File: src/rtl/uart_tx_fifo.sv
// Byte FIFO plus transmit sequencer feeding a Uart8 tx interface.
// Presents one queued byte at a time and advances only on a fresh txDone edge.
module uart_tx_fifo #(
    parameter int DEPTH  = 16,
    parameter int ADDR_W = 4
) (
    input  logic              clk,
    input  logic              reset,
    input  logic              enable,
    input  logic              wr_en,
    input  logic [7:0]        wr_data,
    output logic              full,
    output logic              empty,
    output logic [ADDR_W:0]   level,
    output logic              overflow,
    output logic [15:0]       sent_count,
    output logic              uart_tx_en,
    output logic              uart_tx_start,
    output logic [7:0]        uart_tx_data,
    input  logic              uart_tx_busy,
    input  logic              uart_tx_done
);

    typedef enum logic [1:0] {
        IDLE      = 2'd0,
        START     = 2'd1,
        WAIT_DONE = 2'd2
    } state_t;

    localparam logic [ADDR_W:0]   LVL_FULL = (ADDR_W + 1)'(DEPTH);
    localparam logic [ADDR_W:0]   LVL_ONE  = (ADDR_W + 1)'(1);
    localparam logic [ADDR_W-1:0] PTR_ONE  = ADDR_W'(1);

    logic [7:0]        mem_q [DEPTH];
    logic [ADDR_W-1:0] wr_ptr_q, rd_ptr_q;
    logic [ADDR_W:0]   level_q, level_d;
    logic              full_q, empty_q, overflow_q;
    logic [15:0]       sent_q;
    logic              start_q;
    logic [7:0]        data_q;
    logic              done_q;
    state_t            state_q;

    logic push, pop, done_rise;

    assign push      = wr_en && !full_q;
    assign pop       = (state_q == IDLE) && enable && !empty_q && !uart_tx_busy;
    assign done_rise = uart_tx_done && !done_q;

    always_comb begin
        level_d = level_q;
        case ({push, pop})
            2'b10:   level_d = level_q + LVL_ONE;
            2'b01:   level_d = level_q - LVL_ONE;
            default: level_d = level_q;
        endcase
    end

    // Storage has no reset: pointers and level define which entries are valid.
    always_ff @(posedge clk) begin
        if (push) mem_q[wr_ptr_q] <= wr_data;
    end

    always_ff @(posedge clk or posedge reset) begin
        if (reset) begin
            wr_ptr_q   <= '0;
            rd_ptr_q   <= '0;
            level_q    <= '0;
            full_q     <= 1'b0;
            empty_q    <= 1'b1;
            overflow_q <= 1'b0;
            done_q     <= 1'b0;
        end else begin
            done_q  <= uart_tx_done;
            level_q <= level_d;
            full_q  <= (level_d == LVL_FULL);
            empty_q <= (level_d == '0);
            if (push) wr_ptr_q <= wr_ptr_q + PTR_ONE;
            if (pop)  rd_ptr_q <= rd_ptr_q + PTR_ONE;
            if (wr_en && full_q) overflow_q <= 1'b1;
        end
    end

    always_ff @(posedge clk or posedge reset) begin
        if (reset) begin
            state_q <= IDLE;
            start_q <= 1'b0;
            data_q  <= 8'h00;
            sent_q  <= 16'h0000;
        end else begin
            case (state_q)
                IDLE: begin
                    if (pop) begin
                        data_q  <= mem_q[rd_ptr_q];
                        start_q <= 1'b1;
                        state_q <= START;
                    end
                end
                START: begin
                    if (!enable) begin
                        start_q <= 1'b0;
                        if (!uart_tx_busy && !done_rise) state_q <= IDLE;
                    end else if (uart_tx_busy) begin
                        start_q <= 1'b0;
                        state_q <= WAIT_DONE;
                    end
                end
                WAIT_DONE: begin
                    // With enable low the frame is abandoned, so its done edge is not counted.
                    if (!enable) begin
                        start_q <= 1'b0;
                        if (!uart_tx_busy && !done_rise) state_q <= IDLE;
                    end else if (done_rise) begin
                        sent_q  <= sent_q + 16'd1;
                        state_q <= IDLE;
                    end
                end
                default: begin
                    start_q <= 1'b0;
                    state_q <= IDLE;
                end
            endcase
        end
    end

    assign full          = full_q;
    assign empty         = empty_q;
    assign level         = level_q;
    assign overflow      = overflow_q;
    assign sent_count    = sent_q;
    assign uart_tx_en    = enable;
    assign uart_tx_start = start_q;
    assign uart_tx_data  = data_q;

endmodule

File: config.mk
export PLATFORM = ihp-sg13g2
export DESIGN_NAME = uart_tx_fifo
export DESIGN_NICKNAME = d
export VERILOG_FILES = /design/src/rtl/uart_tx_fifo.sv
export SDC_FILE = /design/constraint.sdc
export NUM_CORES = 1
export LEC_CHECK = 0
export BUFFER_PORTS_ARGS = -buffer_cell sg13g2_buf_2
export CAP_MARGIN = 0
export CELL_PAD_IN_SITES_DETAIL_PLACEMENT = 0
export CELL_PAD_IN_SITES_GLOBAL_PLACEMENT = 1
export CORE_MARGIN = 25
export CORE_UTILIZATION = 47
export CTS_CLUSTER_SIZE = 8
export DETAILED_ROUTE_END_ITERATION = 16
export PLACE_DENSITY_LB_ADDON = 0.1
export SKIP_CTS_REPAIR_TIMING = 1
export SLEW_MARGIN = 20
export SYNTH_ARGS = -nofsm -noshare
export SYNTH_HDL_FRONTEND = slang
export SYNTH_SLANG_ARGS = --single-unit
File: constraint.sdc
create_clock -name clk -period 1.2 [get_ports clk]
set_clock_uncertainty 0.1 [all_clocks]
set_input_delay 0 -clock clk [delete_from_list [all_inputs] [get_ports clk]]
set_output_delay 0 -clock clk [all_outputs]
set_load 0.05 [all_outputs]
Word level (Yosys, flattened, before mapping). Memories as Yosys holds them, arrays and structs flattened. A register that Yosys moved wholly into a read port is not among the register bits. Index checks and enable logic that the tools add are counted.

Register bits: 36. Bits in latches: 0. RAM bits: 128. ROM bits: 0. Word-level logic and storage cells: 58. Memories kept: 1.

Memory list: mem_q (depth 16, width 8, read ports 1, clocked after Yosys merged registers in 1, write ports 1, line 34) `logic [7:0] mem_q [DEPTH];`.

$add $sub $neg: 5. Multiply operators: 0. Div/mod/pow operators: 0. Magnitude comparators: 0. Equality and inequality tests: 9. Shift operators: 0. Multiplexer cells: 15. Bitwise operators: 0. Reductions and logical operators: 18.

Operators with widths (number): adder 16 x 1 -> 16 bit, second input constant (1); two-way mux 2 bit (6); one-hot mux 5 bit (2 select lines) (1); AND reduction 3 bit (3); adder 4 x 1 -> 4 bit, second input constant (2); logical AND 1 bit (7); two-way mux 1 bit (6); inequality test 3 bit, second input constant (2); one-hot mux 2 bit (3 select lines) (1); adder 5 x 1 -> 5 bit, second input constant (1); == test 5 bit, second input constant (1); logical NOT 1 bit (5); logical NOT 5 bit (1); subtractor 5 x 1 -> 5 bit, second input constant (1); == test 2 x 1 -> 1 bit, second input constant (2); == test 2 bit, second input constant (2); inequality test 2 bit, second input constant (2); one-hot mux 1 bit (3 select lines) (1); logical NOT 2 bit (1); AND reduction 2 bit (1).

Depth between registers and ports, before layout.
Word-level depth: 7. Depth in mapped cells: 8. Gate-level depth less buffers: 5.

Worst setup path before layout. Ideal clock, no wire load.

Kind: register -> register. Start: reg sent_q[4], in the netlist sent_count[4]. End: reg sent_q[13], in the netlist sent_count[13]. Arrival: 1.168 ns. Data required time: 0.970 ns. Slack: -0.198 ns. Cell stages (with the launch flop): 6. Path buffers: 0. Clock period less this slack: 1.398 ns. Cells stage by stage: dfrbpq_1 -> and3_1 -> nand4_1 -> nor4_2 -> nand4_1 -> xnor2_1.

Word-level cells in the longest chain between the ends: 1.

RTL lines: from (decl) (line 38) `logic [15:0] sent_q;`; from (signal assigned) (line 114) `sent_q <= sent_q + 16'd1;`; adder 16 x 1 -> 16 bit (line 114).

No other way between the ends. A chain may end at the register's enable or synchronous reset.

==> flow_results.xml <==
<?xml version="1.0" encoding="UTF-8"?>
<metrics>
  <group name="status">
    <metric name="run_status" unit="">complete, but fails checks</metric>
    <metric name="failed_checks" unit="">fanout limit, setup timing</metric>
  </group>
  <group name="timing">
    <metric name="final.min_clock_period" unit="ns">1.232</metric>
    <metric name="min_period_over_period" unit="%">102.7</metric>
    <metric name="hold_ws" unit="ns">0.1155</metric>
    <metric name="final.setup.tns" unit="ns">-0.1423</metric>
    <metric name="slew_violations" unit="">0</metric>
    <metric name="final-hold-violation-count" unit="">0</metric>
    <metric name="unrepaired_setup_endpoints_after_global_routing" unit="">yes</metric>
    <metric name="worstMarginPinSlew" unit="ns">0.2560</metric>
    <metric name="fanout_violations" unit="">1</metric>
    <metric name="setup_slack" unit="ns">-0.03236</metric>
    <metric name="slew_headroom" unit="%">89.79</metric>
    <metric name="finalSetupViolations" unit="">19</metric>
    <metric name="timing.fmax" unit="GHz">0.8115</metric>
  </group>
  <group name="drt">
    <metric name="first_iter_violations" unit="">213</metric>
    <metric name="vias_per_cell" unit="">5.763</metric>
    <metric name="dr.pass1.iters" unit="">4</metric>
    <metric name="post_drt_wl_per_cell" unit="um">28.63</metric>
    <metric name="dr_total_vias" unit="">5175</metric>
    <metric name="drt-total-wl" unit="mm">25.71</metric>
    <metric name="post-route-drc-count" unit="">0</metric>
    <metric name="postRouteAntennaNets" unit="">0</metric>
  </group>
  <group name="worst_setup_path">
    <metric name="r2r-start" unit="">rd_ptr_q[1]</metric>
    <metric name="cp_num_cells" unit="">6</metric>
    <metric name="critPathCaptureType" unit="">flip-flop</metric>
    <metric name="path_class" unit="">reg2reg</metric>
    <metric name="r2r_cells" unit="">6</metric>
    <metric name="critical_path.slowest_cell" unit="">sg13g2_mux4_1</metric>
    <metric name="buffer_and_inverter_count_on_the_worst_path" unit="">1</metric>
    <metric name="regToRegSetupSlack" unit="ns">-0.03</metric>
    <metric name="critPathMaxStageDelay" unit="ns">0.23</metric>
    <metric name="start_kind" unit="">flip-flop</metric>
    <metric name="largest_delay_share_family_worst_path" unit="">multiplexers</metric>
    <metric name="required_time_reported_for_the_critical_path_endpoint" unit="ns">1.36</metric>
    <metric name="timing.critical_path.fanout_max" unit="">7</metric>
    <metric name="crit_arrival" unit="ns">1.39</metric>
    <metric name="crit-reg2reg-capture" unit="">uart_tx_data[2]</metric>
    <metric name="critical_path.cell_chain" unit="">buf_8 &gt; mux4_1 &gt; mux2_2 &gt; o21ai_1 &gt; a21oi_1 &gt; a21o_1</metric>
  </group>
  <group name="logic_synthesis">
    <metric name="post-synth-top-area-cell" unit="">sg13g2_dfrbpq_1</metric>
    <metric name="synth.cells.most_frequent" unit="">172 x sg13g2_dfrbpq_1, 136 x sg13g2_mux2_1, 33 x sg13g2_buf_1</metric>
    <metric name="synth.top_cells.by_area" unit="">sg13g2_dfrbpq_1 58%, sg13g2_mux2_1 17%, sg13g2_mux4_1 8.4%, sg13g2_xnor2_1 2.3%, sg13g2_buf_1 1.7%</metric>
    <metric name="synthDistinctLibCells" unit="">31</metric>
    <metric name="synth_cells" unit="">579</metric>
    <metric name="portion_of_the_post_synthesis_area_used_by_sequential_elements" unit="%">58.38</metric>
    <metric name="synth_flop_cell" unit="">sg13g2_dfrbpq_1</metric>
    <metric name="syn-mean-instance-area" unit="um^2">24.93</metric>
    <metric name="seq_cells_post_synth" unit="">172</metric>
    <metric name="yosysMostFrequentCell" unit="">sg13g2_dfrbpq_1</metric>
    <metric name="yosysTopAreaCellShare" unit="%">58.38</metric>
    <metric name="yosys_warnings" unit="">1</metric>
    <metric name="netlist_area" unit="um^2">14430</metric>
  </group>
  <group name="global_route">
    <metric name="globalRouteOverflowTotal" unit="">0</metric>
    <metric name="grt_max_degree" unit="">17</metric>
    <metric name="first_pass_grt_wire_length" unit="mm">39.07</metric>
    <metric name="grt_antenna_before_repair" unit="">0</metric>
    <metric name="grtUsageTotal" unit="%">6.746</metric>
    <metric name="number_of_global_route_vias_before_repair" unit="">5586</metric>
  </group>
  <group name="layout">
    <metric name="antenna_cells_inserted" unit="">0</metric>
    <metric name="drive_gt1_share" unit="%">21.71</metric>
    <metric name="area_growth" unit="%">30.47</metric>
    <metric name="layout.filler_cells" unit="">1373</metric>
    <metric name="finalNetCount" unit="">899</metric>
  </group>
  <group name="hold_path">
    <metric name="hold_path_end" unit="">mem_q[1][1]</metric>
    <metric name="hp-class" unit="">in2reg</metric>
    <metric name="min_delay_path_depth" unit="">3</metric>
    <metric name="min-delay-start" unit="">wr_data[1]</metric>
  </group>
  <group name="clock_tree">
    <metric name="clock_latency_late_sink" unit="ns">0.37</metric>
    <metric name="cts.reportedPaths.clkPinSlew" unit="ns">0.03</metric>
    <metric name="tritoncts.num_buffers" unit="">49</metric>
    <metric name="cts-root-to-sink-buffers" unit="">3</metric>
    <metric name="cts.htree.levels" unit="">5</metric>
    <metric name="cts_sinks" unit="">172</metric>
    <metric name="clock_tree_from_tritoncts" unit="">built</metric>
    <metric name="ctsRootBufferMaster" unit="">sg13g2_buf_8</metric>
  </group>
  <group name="floorplanning">
    <metric name="start_util" unit="%">48.57</metric>
    <metric name="placementRows" unit="">45</metric>
    <metric name="core-area" unit="um^2">29720</metric>
    <metric name="die_y" unit="um">225.2</metric>
    <metric name="floorplan.die.width" unit="um">225.2</metric>
    <metric name="tapCellCount" unit="">0</metric>
    <metric name="floorplan.die_area" unit="um^2">50730</metric>
    <metric name="floorplan.io_pins" unit="">48</metric>
  </group>
  <group name="run">
    <metric name="max_cap_viol_count" unit="">0</metric>
  </group>
  <group name="placed_design">
    <metric name="port_buffer_count" unit="">47</metric>
    <metric name="hpwl" unit="mm">18.83</metric>
    <metric name="globalplace.congestion" unit="">0.5268</metric>
  </group>
  <group name="pwr">
    <metric name="static_power_due_to_leakage" unit="nW">838.9</metric>
    <metric name="power_density" unit="nW/um^2">1309</metric>
    <metric name="ir_drop" unit="V">0.01028</metric>
  </group>
</metrics>
==> routing by layer <==
layer	GRT usage [%]	vias to the layer above	wire [um]	share of wire (%)
Metal1	-	2736	-	-
Metal2	16.24	2373	13420	52
Metal3	11.20	66	11960	47
Metal4	0.05132	0	332	1.3
Metal5	0	-	0	0
==> tightest hold or removal path: stages <==
cell	delay [ns]
sg13g2_dlygate4sd3_1	0.34
sg13g2_buf_2	0.09
sg13g2_mux2_1	0.09
==> power breakdown <==
group | internal [mW] | switching, mW | total [mW]
Clock | 4.01 | 1.89 | 5.90
Combinational | 4.02 | 2.69 | 6.71
Sequential | 11.1 | 0.953 | 12.0
Total | 19.1 | 5.53 | 24.6
==> cells by family (layout without fill, tap and decap cells) <==
family / count (synthesis) / in the layout / synth area share (%)
DFF: 172 / 172 / 58.38
muxes: 168 / 168 / 25.54
and+or+nand+nor: 109 / 109 / 6.939
buffers and inverters: 66 / 258 / 3.897
AOI/OAI and AO/OA: 33 / 33 / 2.174
xor gates and xnor gates: 30 / 30 / 3.017
other: 1 / 128 / 0.05028
==> per-stage QoR <==
| stage | power (mW) | instance area, um^2 | utilization (%) | instances | worst slack, ns |
|---|---|---|---|---|---|
| global placement | 18.46 | 16620 | 55.92 | 802 | -0.08334 |
| global route | 25.68 | 18830 | 63.36 | 898 | -0.1081 |
| CTS | 24.55 | 18210 | 61.28 | 866 | -0.1215 |
| finish | 24.65 | 18830 | 63.36 | 898 | -0.03236 |
| detailed placement | 18.60 | 16620 | 55.92 | 802 | -0.1069 |
| floorplan | 16.40 | 15480 | - | 706 | -0.09424 |
==> layout by cell type, fill, tap and decap left out, types with 6 or more instances in the layout <==
| cell | n |
|---|---|
| sg13g2_mux4_1 | 32 |
| sg13g2_dfrbpq_2 | 6 |
| sg13g2_nor2_2 | 10 |
| sg13g2_tiehi | 128 |
| sg13g2_buf_16 | 19 |
| sg13g2_buf_8 | 62 |
| sg13g2_dlygate4sd3_1 | 14 |
| sg13g2_buf_4 | 10 |
| sg13g2_dfrbpq_1 | 166 |
| sg13g2_buf_2 | 66 |
| sg13g2_xor2_1 | 7 |
| sg13g2_inv_1 | 19 |
| sg13g2_mux2_1 | 134 |
| sg13g2_nand3_1 | 22 |
| sg13g2_nand2_1 | 21 |
| sg13g2_xnor2_1 | 23 |
| sg13g2_buf_1 | 67 |
| sg13g2_o21ai_1 | 23 |
| sg13g2_nor3_2 | 6 |
| sg13g2_nand2b_1 | 10 |
==> worst max path at each step <==
stage                   from              end  slack [ns]
2_1_floorplan  sent_count[5]   sent_count[13]       -0.09
3_3_place_gp            full      mem_q[4][0]       -0.08
3_5_place_dp            full      mem_q[5][6]       -0.11
4_1_cts                 full      mem_q[5][3]       -0.12
5_1_grt                 full      mem_q[3][7]       -0.11
6_report         rd_ptr_q[1]  uart_tx_data[2]       -0.03
==> registers in the layout, summed over array words and instances, names as in the netlist, 2 cells and up <==
signal        flops
sent_count       16
rd_ptr_q          4
state_q           2
mem_q           128
uart_tx_data      8
level             5
wr_ptr_q          4
==> area by class of cell <==
type,instances,area [um^2],share of cell area (%)
clock inverters,12,65.32,0.3469
multi-input cells,340,5572,29.59
tie cells,128,929.0,4.933
repair buffers,186,2257,11.99
clock buffers,52,1526,8.103
flip-flops and latches,172,8437,44.80
inverters,8,45.36,0.2409
Power figures use the tool's default switching activity.
